--- config.mk ---
export PLATFORM = ihp-sg13g2
export DESIGN_NAME = adc_lvds_emulator
export DESIGN_NICKNAME = d
export VERILOG_FILES = /design/src/rtl/adc_lvds_emulator_pkg.sv /design/src/rtl/adc_lvds_emulator.sv
export SDC_FILE = /design/constraint.sdc
export NUM_CORES = 1
export LEC_CHECK = 0
export BUFFER_PORTS_ARGS = -buffer_cell sg13g2_buf_2
export CELL_PAD_IN_SITES_DETAIL_PLACEMENT = 1
export CELL_PAD_IN_SITES_GLOBAL_PLACEMENT = 1
export CORE_MARGIN = 20
export CORE_UTILIZATION = 45
export CTS_BUF_LIST = sg13g2_buf_4 sg13g2_buf_8
export DETAILED_ROUTE_END_ITERATION = 10
export GPL_TIMING_DRIVEN = 0
export PLACE_DENSITY_LB_ADDON = 0.1
export SYNTH_ARGS = -nofsm -noshare
export SYNTH_HDL_FRONTEND = slang
export SYNTH_SLANG_ARGS = --single-unit
--- constraint.sdc ---
create_clock -name clk -period 3.75 [get_ports clk]
set_clock_uncertainty 0.15 [all_clocks]
set_input_delay 0.75 -clock clk [delete_from_list [all_inputs] [get_ports clk]]
set_output_delay 0.75 -clock clk [all_outputs]
set_load 0.005 [all_outputs]
--- src/rtl/adc_lvds_emulator_pkg.sv ---
// Shared encodings for the ADC serial-link transmit emulator.
package adc_lvds_emulator_pkg;

  // Word source selection, sampled at each word load
  typedef enum logic [1:0] {
    MODE_EXT   = 2'b00,
    MODE_RAMP  = 2'b01,
    MODE_FIXED = 2'b10,
    MODE_ZERO  = 2'b11
  } mode_e;

  // Link state: waiting for enable, or shifting a word out
  typedef enum logic {
    ST_IDLE  = 1'b0,
    ST_SHIFT = 1'b1
  } state_e;

endpackage

--- src/rtl/adc_lvds_emulator.sv ---
// ADC serial-link transmitter: serializes WIDTH-bit words MSB first with a
// half-rate bit clock and a word-alignment frame marker.
module adc_lvds_emulator
  import adc_lvds_emulator_pkg::*;
#(
  parameter int unsigned      WIDTH     = 12,
  parameter int unsigned      FRAME_HI  = 6,
  parameter logic [WIDTH-1:0] PATTERN   = 12'hAAA,
  parameter logic [WIDTH-1:0] IDLE_WORD = 12'h800
) (
  input  logic             clk,
  input  logic             reset_n,
  input  logic             enable,
  input  logic [1:0]       mode,
  input  logic [WIDTH-1:0] sample_in,
  input  logic             sample_valid,
  output logic             sample_ready,
  output logic             adc_fast_clk,
  output logic             adc_frame,
  output logic             adc_data_p,
  output logic             adc_data_ready,
  output logic             underrun
);

  localparam int unsigned     CNT_W    = (WIDTH > 1) ? $clog2(WIDTH) : 1;
  localparam logic [CNT_W-1:0] LAST_BIT = CNT_W'(WIDTH - 1);

  state_e           state_q, state_d;
  logic [WIDTH-1:0] shreg_q, shreg_d;
  logic [CNT_W-1:0] bit_cnt_q, bit_cnt_d;
  logic             fast_clk_q, fast_clk_d;
  logic             frame_q, frame_d;
  logic             data_p_q, data_p_d;
  logic [WIDTH-1:0] ramp_cnt_q, ramp_cnt_d;
  logic             data_ready_q, data_ready_d;
  logic             underrun_q, underrun_d;

  logic             boundary_c;
  logic             load_c;
  logic [WIDTH-1:0] word_c;
  logic             ramp_adv_c;
  logic             underrun_c;
  logic [CNT_W-1:0] nxt_cnt_c;
  mode_e            mode_c;

  // Word boundary and load decision; a load on the boundary keeps the link gapless
  always_comb begin
    mode_c     = mode_e'(mode);
    boundary_c = (state_q == ST_SHIFT) && fast_clk_q && (bit_cnt_q == LAST_BIT);
    load_c     = enable && ((state_q == ST_IDLE) || boundary_c);
    nxt_cnt_c  = bit_cnt_q + CNT_W'(1);
  end

  assign sample_ready = load_c && (mode_c == MODE_EXT);

  // Source selection for the word being loaded
  always_comb begin
    word_c     = '0;
    ramp_adv_c = 1'b0;
    underrun_c = 1'b0;
    case (mode_c)
      MODE_EXT: begin
        if (sample_valid) begin
          word_c = sample_in;
        end else begin
          word_c     = IDLE_WORD;
          underrun_c = 1'b1;
        end
      end
      MODE_RAMP: begin
        word_c     = ramp_cnt_q;
        ramp_adv_c = 1'b1;
      end
      MODE_FIXED: word_c = PATTERN;
      default:    word_c = '0;
    endcase
  end

  // Next-state logic
  always_comb begin
    state_d = state_q;
    case (state_q)
      ST_IDLE:  if (load_c) state_d = ST_SHIFT;
      ST_SHIFT: if (boundary_c && !load_c) state_d = ST_IDLE;
      default:  state_d = ST_IDLE;
    endcase
  end

  // Datapath and output next values; data/frame only move while fast_clk falls
  always_comb begin
    shreg_d      = shreg_q;
    bit_cnt_d    = bit_cnt_q;
    fast_clk_d   = fast_clk_q;
    frame_d      = frame_q;
    data_p_d     = data_p_q;
    ramp_cnt_d   = ramp_cnt_q;
    data_ready_d = data_ready_q;
    underrun_d   = 1'b0;
    if (load_c) begin
      shreg_d    = word_c;
      bit_cnt_d  = '0;
      fast_clk_d = 1'b0;
      data_p_d   = word_c[WIDTH-1];
      frame_d    = (FRAME_HI > 0);
      underrun_d = underrun_c;
      if (ramp_adv_c) ramp_cnt_d = ramp_cnt_q + WIDTH'(1);
      if (boundary_c) data_ready_d = 1'b1;
    end else if (boundary_c) begin
      fast_clk_d   = 1'b0;
      frame_d      = 1'b0;
      data_p_d     = 1'b0;
      data_ready_d = 1'b0;
    end else if (state_q == ST_SHIFT) begin
      fast_clk_d = ~fast_clk_q;
      if (fast_clk_q) begin
        shreg_d   = shreg_q << 1;
        bit_cnt_d = nxt_cnt_c;
        data_p_d  = shreg_d[WIDTH-1];
        frame_d   = (32'(nxt_cnt_c) < FRAME_HI);
      end
    end
  end

  // State and datapath registers
  always_ff @(posedge clk or negedge reset_n) begin
    if (!reset_n) begin
      state_q      <= ST_IDLE;
      shreg_q      <= '0;
      bit_cnt_q    <= '0;
      fast_clk_q   <= 1'b0;
      frame_q      <= 1'b0;
      data_p_q     <= 1'b0;
      ramp_cnt_q   <= '0;
      data_ready_q <= 1'b0;
      underrun_q   <= 1'b0;
    end else begin
      state_q      <= state_d;
      shreg_q      <= shreg_d;
      bit_cnt_q    <= bit_cnt_d;
      fast_clk_q   <= fast_clk_d;
      frame_q      <= frame_d;
      data_p_q     <= data_p_d;
      ramp_cnt_q   <= ramp_cnt_d;
      data_ready_q <= data_ready_d;
      underrun_q   <= underrun_d;
    end
  end

  assign adc_fast_clk   = fast_clk_q;
  assign adc_frame      = frame_q;
  assign adc_data_p     = data_p_q;
  assign adc_data_ready = data_ready_q;
  assign underrun       = underrun_q;

endmodule

==> results.toml, run 1 <==
[yosys]
ys_types = 29
register_bit_count_reported_by_yosys = 33
netlist_instances = 177
post_synth.cell_area_avg_um2 = 17.2
synthDominantAreaCellType = "sg13g2_dfrbpq_1"
mappedNetlistArea_um2 = 3040
synthTopCellsByArea = "sg13g2_dfrbpq_1, sg13g2_nand2_1, sg13g2_xnor2_1"
synth_seq_area_share_pct = 53.2
synth_warnings = 1
yosysTopAreaCellShare_pct = 53.2
synth_top_flop_cell = "sg13g2_dfrbpq_1"
syn_nets = 195

[global_route]
first_global_vias = 1501
antenna_violations_before_repair = 0
grt_overflow = 0
pin_count_of_the_biggest_net_entering_global_routing = 9
globalRoute.busiestLayer = "Metal2"
global_route.usage.total_pct = 6.21
grt_first_pass_wirelength_mm = 9.87
global_route.usage.metal2_pct = 15.7
use_metal3_pct = 9.85
use_metal4_pct = 0

[die]
initial_core_util_pct = 46.9
coreArea_um2 = 6480
die_height_um = 122
die_w_um = 122
tapCellCount = 0
row_count = 21
design.portCount = 24
design.die.area_um2 = 14900

[timing]
setup_viol = 0
finalCritPeriodShare_pct = 62.0
fanout_violations = 0
final-max-slew-violation-count = 0
rsz0062_at_grt = "no"
max-slew-margin-rel_pct = 86.3
final_hold_viol_count = 0
hold_ws_ns = 0.132
fin_setup_tns_ns = 0
clock.fmax_mhz = 430
tightestPinTransition_ns = 0.343
post-route-min-period_ns = 2.33

[drt]
wl_metal3_mm = 2.73
postRouteAntennaNets = 0
metal4_length_um = 19
drt_pass1_iterations = 4
routedWlPerCell_um = 26.9
via_count = 1383
initialDrtViolationCount = 40
routed_wl_mm = 6.07
wl_metal2_mm = 3.32
drc = 0
avgViaCountPerCell = 6.12

[worst_setup_path]
critical_path.endpoint_type = "output port"
path_common_cell = "sg13g2_buf_2"
crit_path_max_fanout = 7
critical_path.cell_chain = "buf_2 > nand4_1 > buf_4 > nand2_1 > and2_1 > buf_2"
critPathMaxStageDelay_ns = 0.14
critPathBufInv = 3
worstSetupPathType = "input port to output port"
worst_setup_path_start_kind = "input port"
worst_path_cell_with_the_longest_stage_delay = "sg13g2_and2_1"
critPathRequiredTime_ns = 2.85
critPathTopFamily = "simple AND/OR/NAND/NOR gates"
cp_data_arrival_time_ns = 1.43

[final_layout]
commonest_non_fill_non_tap_cells_in_the_layout = "sg13g2_dfrbpq_1, sg13g2_nand2_1, sg13g2_buf_2, sg13g2_inv_1"
flow.area_growth_from_synthesis_pct = 14.8
num_antenna_cells = 0
drive_gt1_share_pct = 18.6
core_utilization_of_the_finished_layout_pct = 53.9
nets = 239
fill_cells = 447
final_common_cell = "sg13g2_dfrbpq_1"

[clocking]
setup_buffers_after_cts = 0
cts_max_level = 3
clkSinkCount = 33
ctsResizeCount = 0
ctsHoldBuffers = 0
cts_made_buffers = 9
cts_tree = "done"
clk_root_buffer_cell = "sg13g2_buf_4"
insertion_delay_ns = 0.22
clk_path_buf_depth = 2
clkTransAtPathRegs_ns = 0.04

[place]
numPortBuffers = 23
detailedPlacementHpwl_mm = 4.65
finalWeightedCongestion = 0.492

[power_and_ir_drop]
max-vdd-ir-drop_v = 0.00194
power-per-cell-area_nw_per_um2 = 316
total_leakage_power_nw = 182
total_power_w = 0.00110

[outcome]
outcome = "finished clean"

[worst_hold_path]
worstHoldPathType = "flip-flop to flip-flop"

[flow_run]
max_cap_viol = 0
state kept, by name, indices dropped and copies added, names as in the netlist:
| signal | flops |
|---|---|
| adc_data_p | 1 |
| shreg_q | 11 |
| bit_cnt_q | 4 |
| underrun | 1 |
| adc_frame | 1 |
| ramp_cnt_q | 12 |
| adc_data_ready | 1 |
| adc_fast_clk | 1 |
| state_q | 1 |
worst paths after layout:
kind                         startpoint  slack [ns]  depth (start not counted)             to
max                              enable        1.42                          6   sample_ready
min                          shreg_q[9]        0.13                          2     shreg_q[9]
max reg2reg                bit_cnt_q[0]        2.07                          9  ramp_cnt_q[1]
min reg2reg                  shreg_q[9]        0.13                          2     shreg_q[9]
max in group asynchronous       reset_n        2.34                          3     shreg_q[7]
min in group asynchronous       reset_n        0.71                          2  ramp_cnt_q[8]
cell usage after synthesis, types with 3 or more instances:
cell	count
sg13g2_a21oi_1	7
sg13g2_a221oi_1	4
sg13g2_a22oi_1	14
sg13g2_and2_1	8
sg13g2_dfrbpq_1	33
sg13g2_inv_1	11
sg13g2_nand2_1	29
sg13g2_nand2b_1	4
sg13g2_nand3_1	6
sg13g2_nand4_1	6
sg13g2_nor2_1	3
sg13g2_nor2b_1	4
sg13g2_o21ai_1	14
sg13g2_xnor2_1	11
power by group:
| group | switching (W) | internal [W] |
|---|---|---|
| sequential | 0.0000491 | 0.000618 |
| clock | 0.0000918 | 0.0000935 |
| combinational | 0.000141 | 0.000112 |
kinds of logic after synthesis:
kind of cell / after synthesis / share of synthesized area (%)
DFF: 33 / 53.2
xor gates and xnor gates: 13 / 6.21
buffers and inverters: 17 / 4.95
AOI/OAI and AO/OA: 43 / 15.0
and+or+nand+nor: 71 / 20.7
tightest hold or removal path, stage by stage (launching register included):
cell             delay (ns)
sg13g2_dfrbpq_1        0.18
sg13g2_nand2_1         0.03
sg13g2_nand2_1         0.04
cell type report:
| class | count | area [um^2] | area share [%] |
|---|---|---|---|
| clock inverter | 7 | 38.1 | 1.09 |
| sequential | 33 | 1620 | 46.3 |
| timing repair buffer | 33 | 281 | 8.06 |
| multi-input combinational | 127 | 1270 | 36.5 |
| inverter | 11 | 59.9 | 1.72 |
| buffer | 6 | 90.7 | 2.60 |
| clock buffer | 9 | 131 | 3.74 |
per-layer routing:
| layer | share of wire [%] | up-vias |
|---|---|---|
| Metal2 | 55 | 644 |
| Metal1 | - | 735 |
| Metal5 | 0 | - |
| Metal4 | 0.31 | 0 |
| Metal3 | 45 | 4 |
metrics by stage:
step,std cells,worst slack [ns],instance area [um^2]
floorplan,177,1.72,3040
global placement,200,1.45,3250
detailed placement,210,1.44,3320
global route,226,1.34,3490
CTS,226,1.43,3490
finish,226,1.42,3490
Power figures use the tool's default switching activity.
==> run 2: changes to the inputs <==
--- a/config.mk
+++ b/config.mk
@@ -9,7 +9,7 @@
 export CELL_PAD_IN_SITES_DETAIL_PLACEMENT = 1
 export CELL_PAD_IN_SITES_GLOBAL_PLACEMENT = 1
 export CORE_MARGIN = 20
-export CORE_UTILIZATION = 45
+export CORE_UTILIZATION = 42
 export CTS_BUF_LIST = sg13g2_buf_4 sg13g2_buf_8
 export DETAILED_ROUTE_END_ITERATION = 10
 export GPL_TIMING_DRIVEN = 0
==> constraint.sdc (replaced) <==
create_clock -name clk -period 2.1 [get_ports clk]
set_clock_uncertainty 0.15 [all_clocks]
set_input_delay 0.42 -clock clk [delete_from_list [all_inputs] [get_ports clk]]
set_output_delay 0.42 -clock clk [all_outputs]
set_load 0.005 [all_outputs]
==> run 2 against run 1 <==
Against the previous run:
- flip-flop and latch count is the same
- first-iteration DRC count grew 120%
- routed wire length grew 5.3%
- sequential power grew 78%
- via count grew 3.3%
- clock-buffer cell count is the same
- total power grew 80%
- setup slack lost 1.1 ns
- combinational power grew 82%
- non-clock buffer count is the same
- final cell count is the same
- largest power group unchanged
==> results.toml, run 2 (synthesized netlist as in run 1, its figures left out) <==
[worst_hold_path]
launch_point_of_the_worst_hold_path = "ramp_cnt_q[11]"
hold_depth = 1
hold-path-endpoint = "ramp_cnt_q[11]"
worstHoldPathType = "flip-flop to flip-flop"

[die]
die_w_um = 125
row_count = 21
initial_core_util_pct = 45.3
tapCellCount = 0
die_height_um = 125
design.die.area_um2 = 15600
coreArea_um2 = 6710
design.portCount = 24

[timing]
max-slew-margin-rel_pct = 85.7
tightestPinTransition_ns = 0.360
final-max-slew-violation-count = 0
final_hold_viol_count = 0
clock.fmax_mhz = 558
fin_setup_tns_ns = 0
setup_viol = 0
finalCritPeriodShare_pct = 85.4
rsz0062_at_grt = "no"
hold_ws_ns = 0.139
post-route-min-period_ns = 1.79
fanout_violations = 0

[drt]
routedWlPerCell_um = 28.3
postRouteAntennaNets = 0
topRoutingLayerUsed = "Metal4"
via_count = 1429
metal4_length_um = 89
drt_pass1_iterations = 4
wl_metal3_mm = 2.99
drc = 0
routed_wl_mm = 6.40
avgViaCountPerCell = 6.32
wl_metal2_mm = 3.32
initialDrtViolationCount = 87

[global_route]
pin_count_of_the_biggest_net_entering_global_routing = 9
antenna_violations_before_repair = 0
global_route.usage.total_pct = 5.86
first_global_vias = 1554
grt_overflow = 0
grt_first_pass_wirelength_mm = 10.2

[final_layout]
fill_cells = 459
number_of_flip_flops_under_the_largest_register_name = 12
num_antenna_cells = 0
commonest_non_fill_non_tap_cells_in_the_layout = "sg13g2_dfrbpq_1, sg13g2_nand2_1, sg13g2_buf_2, sg13g2_inv_1"
drive_gt1_share_pct = 18.6
layout_top_registers = "ramp_cnt_q: 12 flops, shreg_q: 11 flops, bit_cnt_q: 4 flops"
nets = 239
top_register = "ramp_cnt_q"
final_design_area_no_fill_um2 = 3490
flow.area_growth_from_synthesis_pct = 14.8
final_common_cell = "sg13g2_dfrbpq_1"

[worst_setup_path]
r2r-end = "shreg_q[5]"
critPathBufInv = 3
critical_path.reg2reg.startpoint = "state_q"
cp_data_arrival_time_ns = 1.22
critical_path.cell_chain = "and2_2 > buf_8 > nand4_1 > buf_4 > nand2_1 > and2_1 > buf_2"
critPathTopFamily = "simple AND/OR/NAND/NOR gates"
r2r_setup_slack_ns = 0.36
timing.reg2reg.worst_path_depth = 9
critPathRequiredTime_ns = 1.53
critPathMaxStageDelay_ns = 0.23
worstSetupPathType = "flip-flop to output port"
worst_path_cell_with_the_longest_stage_delay = "sg13g2_dfrbpq_1"
crit_path_max_fanout = 7
worst_setup_path_start_kind = "flip-flop"
critical_path.endpoint_type = "output port"

[clocking]
ctsResizeCount = 0
ctsHoldBuffers = 0
clkSinkCount = 33
cts_max_level = 3
clk_path_buf_depth = 2
cts_tree = "done"
clk_root_buffer_cell = "sg13g2_buf_4"
setup_buffers_after_cts = 0
clkTransAtPathRegs_ns = 0.04
cts_made_buffers = 9
insertion_delay_ns = 0.22

[power_and_ir_drop]
total_power_w = 0.00198
max-vdd-ir-drop_v = 0.00750
clock_power_share_pct = 16.9
power-per-cell-area_nw_per_um2 = 568
total_leakage_power_nw = 197
sequentialPowerShare_pct = 60.0
internal_power_w = 0.00147
comb_power_share_pct = 23.1
power.share.switching_pct = 25.9
p_sw_w = 0.000514

[place]
detailedPlacementHpwl_mm = 4.90
placed_cell_area_um2 = 3320
finalWeightedCongestion = 0.502
numPortBuffers = 23

[outcome]
outcome = "finished clean"

[flow_run]
max_cap_viol = 0
run 2: cell counts in the layout (fill, tap and decap cells not counted):
Identical to the previous run, type by type.
run 2: worst register-to-register path, stage delays in order, from the launching register on:
cell	delay, ns
sg13g2_dfrbpq_1	0.18
sg13g2_buf_4	0.08
sg13g2_buf_1	0.16
sg13g2_nand2_2	0.17
sg13g2_a21oi_1	0.13
sg13g2_buf_1	0.14
sg13g2_buf_1	0.21
sg13g2_a21oi_1	0.13
sg13g2_a221oi_1	0.17
sg13g2_a22oi_1	0.08
run 2: worst max-delay path by stage:
stage	startpoint	to	slack [ns]	cells after the start
floorplan	mode[0]	ramp_cnt_q[2]	0.72	6
global placement	mode[0]	ramp_cnt_q[4]	0.40	7
detailed placement	mode[0]	ramp_cnt_q[2]	0.11	8
CTS	bit_cnt_q[0]	sample_ready	0.28	7
global route	bit_cnt_q[3]	sample_ready	0.18	6
finish	bit_cnt_q[0]	sample_ready	0.31	7
run 2: power groups by stage:
| stage | clock [W] | combinational, W | sequential [W] |
|---|---|---|---|
| finish | 0.000336 | 0.000458 | 0.00119 |
| global route | 0.000372 | 0.000515 | 0.00121 |
| CTS | 0.000346 | 0.000462 | 0.00119 |
| detailed placement | 0 | 0.000459 | 0.00120 |
| global placement | 0 | 0.000423 | 0.00119 |
| floorplan | 0 | 0.000300 | 0.00118 |
run 2: metrics by stage:
| stage | instances | setup slack [ns] | utilization [%] |
|---|---|---|---|
| 6_report | 226 | 0.306 | 52.1 |
| 5_1_grt | 226 | 0.185 | 52.1 |
| 4_1_cts | 226 | 0.284 | 52.1 |
| 3_5_place_dp | 210 | 0.111 | 49.5 |
| 3_3_place_gp | 200 | 0.405 | 48.5 |
| 2_1_floorplan | 177 | 0.723 | - |
run 2: final cells by class:
cell class              instances  area, um^2  area share [%]
flip-flops and latches         33        1620            46.3
clock inverters                 7        38.1            1.09
clock buffers                   9         131            3.74
multi-input cells             127        1270            36.5
repair buffers                 33         281            8.06
plain buffers                   6        90.7            2.60
inverters                      11        59.9            1.72
run 2: routing by layer:
| layer | global-route usage (%) | vias to the layer above |
|---|---|---|
| Metal1 | - | 736 |
| Metal2 | 14.3 | 680 |
| Metal3 | 9.73 | 13 |
| Metal4 | 0 | 0 |
| Metal5 | 0 | - |
==> run 3: changes to the inputs <==
--- a/config.mk
+++ b/config.mk
@@ -5,6 +5,7 @@
 export SDC_FILE = /design/constraint.sdc
 export NUM_CORES = 1
 export LEC_CHECK = 0
+export ABC_CLOCK_PERIOD_IN_PS = 2100
 export BUFFER_PORTS_ARGS = -buffer_cell sg13g2_buf_2
 export CELL_PAD_IN_SITES_DETAIL_PLACEMENT = 1
 export CELL_PAD_IN_SITES_GLOBAL_PLACEMENT = 1
@@ -13,7 +14,7 @@
 export CTS_BUF_LIST = sg13g2_buf_4 sg13g2_buf_8
 export DETAILED_ROUTE_END_ITERATION = 10
 export GPL_TIMING_DRIVEN = 0
-export PLACE_DENSITY_LB_ADDON = 0.1
+export PLACE_DENSITY_LB_ADDON = 0.08
 export SYNTH_ARGS = -nofsm -noshare
 export SYNTH_HDL_FRONTEND = slang
 export SYNTH_SLANG_ARGS = --single-unit
==> run 3 against run 2 <==
Against the previous run:
- die area unchanged
- flip-flop and latch count unchanged
- worst hold slack worse by 0.0030 ns
- clock power about the same
- critical path depth unchanged
- total power down 0.11%
==> results.toml, run 3 (synthesized netlist as in run 1, its figures left out) <==
[final_layout]
multi_input_comb_area_um2 = 1270
number_of_flip_flops_under_the_largest_register_name = 12
fill_cells = 453
commonest_non_fill_non_tap_cells_in_the_layout = "sg13g2_dfrbpq_1, sg13g2_nand2_1, sg13g2_buf_2, sg13g2_inv_1"
layout_top_registers = "ramp_cnt_q: 12 flops, shreg_q: 11 flops, bit_cnt_q: 4 flops"
final_common_cell = "sg13g2_dfrbpq_1"
flow.area_growth_from_synthesis_pct = 14.8
register_area_um2 = 1620
top_register = "ramp_cnt_q"
nets = 239
num_antenna_cells = 0
drive_gt1_share_pct = 18.6
final_design_area_no_fill_um2 = 3490

[global_route]
antenna_violations_before_repair = 0
pin_count_of_the_biggest_net_entering_global_routing = 9
grt_overflow = 0
grt_first_pass_wirelength_mm = 10.3
global_route.usage.total_pct = 6.00
first_global_vias = 1549

[clocking]
insertion_delay_ns = 0.22
clkTransAtPathRegs_ns = 0.05
cts_made_buffers = 9
ctsResizeCount = 0
cts_tree = "done"
clkSinkCount = 33
ctsHoldBuffers = 0
clk_root_buffer_cell = "sg13g2_buf_4"
cts_max_level = 3
setup_buffers_after_cts = 0
clk_path_buf_depth = 2

[worst_setup_path]
worst_path_cell_with_the_longest_stage_delay = "sg13g2_dfrbpq_1"
worst_setup_path_start_kind = "flip-flop"
critPathRequiredTime_ns = 1.53
critical_path.cell_chain = "and2_2 > buf_8 > nand4_1 > buf_4 > nand2_1 > and2_1 > buf_2"
critical_path.reg2reg.startpoint = "state_q"
cp_data_arrival_time_ns = 1.25
critical_path.endpoint_type = "output port"
setup.worst_path.start = "bit_cnt_q[0]"
critPathMaxStageDelay_ns = 0.24
worstSetupPathType = "flip-flop to output port"
crit_path_max_fanout = 7

[drt]
drc = 0
drt_pass1_iterations = 4
metal4_length_um = 154
via_count = 1446
routedWlPerCell_um = 28.3
wl_metal3_mm = 2.86
initialDrtViolationCount = 57
routed_wl_mm = 6.40
postRouteAntennaNets = 0
wl_metal2_mm = 3.38
avgViaCountPerCell = 6.40

[place]
pre_cts_ws_ns = 0.125
finalWeightedCongestion = 0.485
detailedPlacementHpwl_mm = 4.91
numPortBuffers = 23
placed_cell_area_um2 = 3320

[power_and_ir_drop]
power.share.switching_pct = 25.8
p_sw_w = 0.000512
sequentialPowerShare_pct = 60.2
power-per-cell-area_nw_per_um2 = 568
total_power_w = 0.00198
comb_power_share_pct = 23.0
internal_power_w = 0.00147
clock_power_share_pct = 16.8
max-vdd-ir-drop_v = 0.00565
total_leakage_power_nw = 199

[outcome]
outcome = "finished clean"

[timing]
rsz0062_at_grt = "no"
post-route-min-period_ns = 1.82
fanout_violations = 0
final_hold_viol_count = 0
finalCritPeriodShare_pct = 86.6
max-slew-margin-rel_pct = 85.9
setup_viol = 0
fin_setup_tns_ns = 0
final_worst_setup_slack_ns = 0.281
tightestPinTransition_ns = 0.352
final-max-slew-violation-count = 0
clock.fmax_mhz = 550

[die]
design.die.area_um2 = 15600
coreArea_um2 = 6710
tapCellCount = 0
die_w_um = 125
design.portCount = 24
row_count = 21
initial_core_util_pct = 45.3
die_height_um = 125

[worst_hold_path]
worstHoldPathType = "flip-flop to flip-flop"
launch_point_of_the_worst_hold_path = "shreg_q[9]"

[flow_run]
max_cap_viol = 0
run 3: cell counts in the layout (fill, tap and decap cells not counted):
Identical to the previous run, type by type.
run 3: stage by stage:
step	util [%]	instances	hold slack (ns)
2_1_floorplan	-	177	0.108
3_3_place_gp	48.5	200	0.121
3_5_place_dp	49.5	210	0.127
4_1_cts	52.1	226	0.140
5_1_grt	52.1	226	0.155
6_report	52.1	226	0.136
run 3: final cells by class:
type | count | area share (%)
buffer | 6 | 2.60
sequential | 33 | 46.3
clock inverter | 7 | 1.09
timing repair buffer | 33 | 8.06
clock buffer | 9 | 3.74
multi-input combinational | 127 | 36.5
inverter | 11 | 1.72
run 3: worst max-delay path, delay by kind of cell (launching register included):
| kind | cells | cell delay [ns] |
|---|---|---|
| buffers and inverters | 3 | 0.29 |
| DFF | 1 | 0.24 |
| and+or+nand+nor | 4 | 0.51 |
run 3: power groups by stage:
stage	clock network (W)	registers [W]	logic, W
after floorplan	0	0.00118	0.000300
after global placement	0	0.00119	0.000424
after detailed placement	0	0.00121	0.000458
after CTS	0.000340	0.00119	0.000462
after global routing	0.000367	0.00121	0.000515
final	0.000333	0.00119	0.000456
run 3: routing by layer:
layer,GRT usage [%],part of all wire (%),up-vias
Metal4,0.150,2.4,0
Metal1,-,-,738
Metal3,9.46,45,25
Metal5,0,0,-
Metal2,15.1,53,683
run 3: path summary, 6_finish.rpt:
| kind | end | slack, ns | cells past startpoint |
|---|---|---|---|
| setup / recovery | sample_ready | 0.28 | 7 |
| hold / removal | shreg_q[9] | 0.14 | 2 |
| setup reg to reg | shreg_q[3] | 0.35 | 9 |
| hold reg to reg | shreg_q[9] | 0.14 | 2 |
| max in group asynchronous | ramp_cnt_q[6] | 0.85 | 4 |
| min in group asynchronous | shreg_q[9] | 0.38 | 2 |
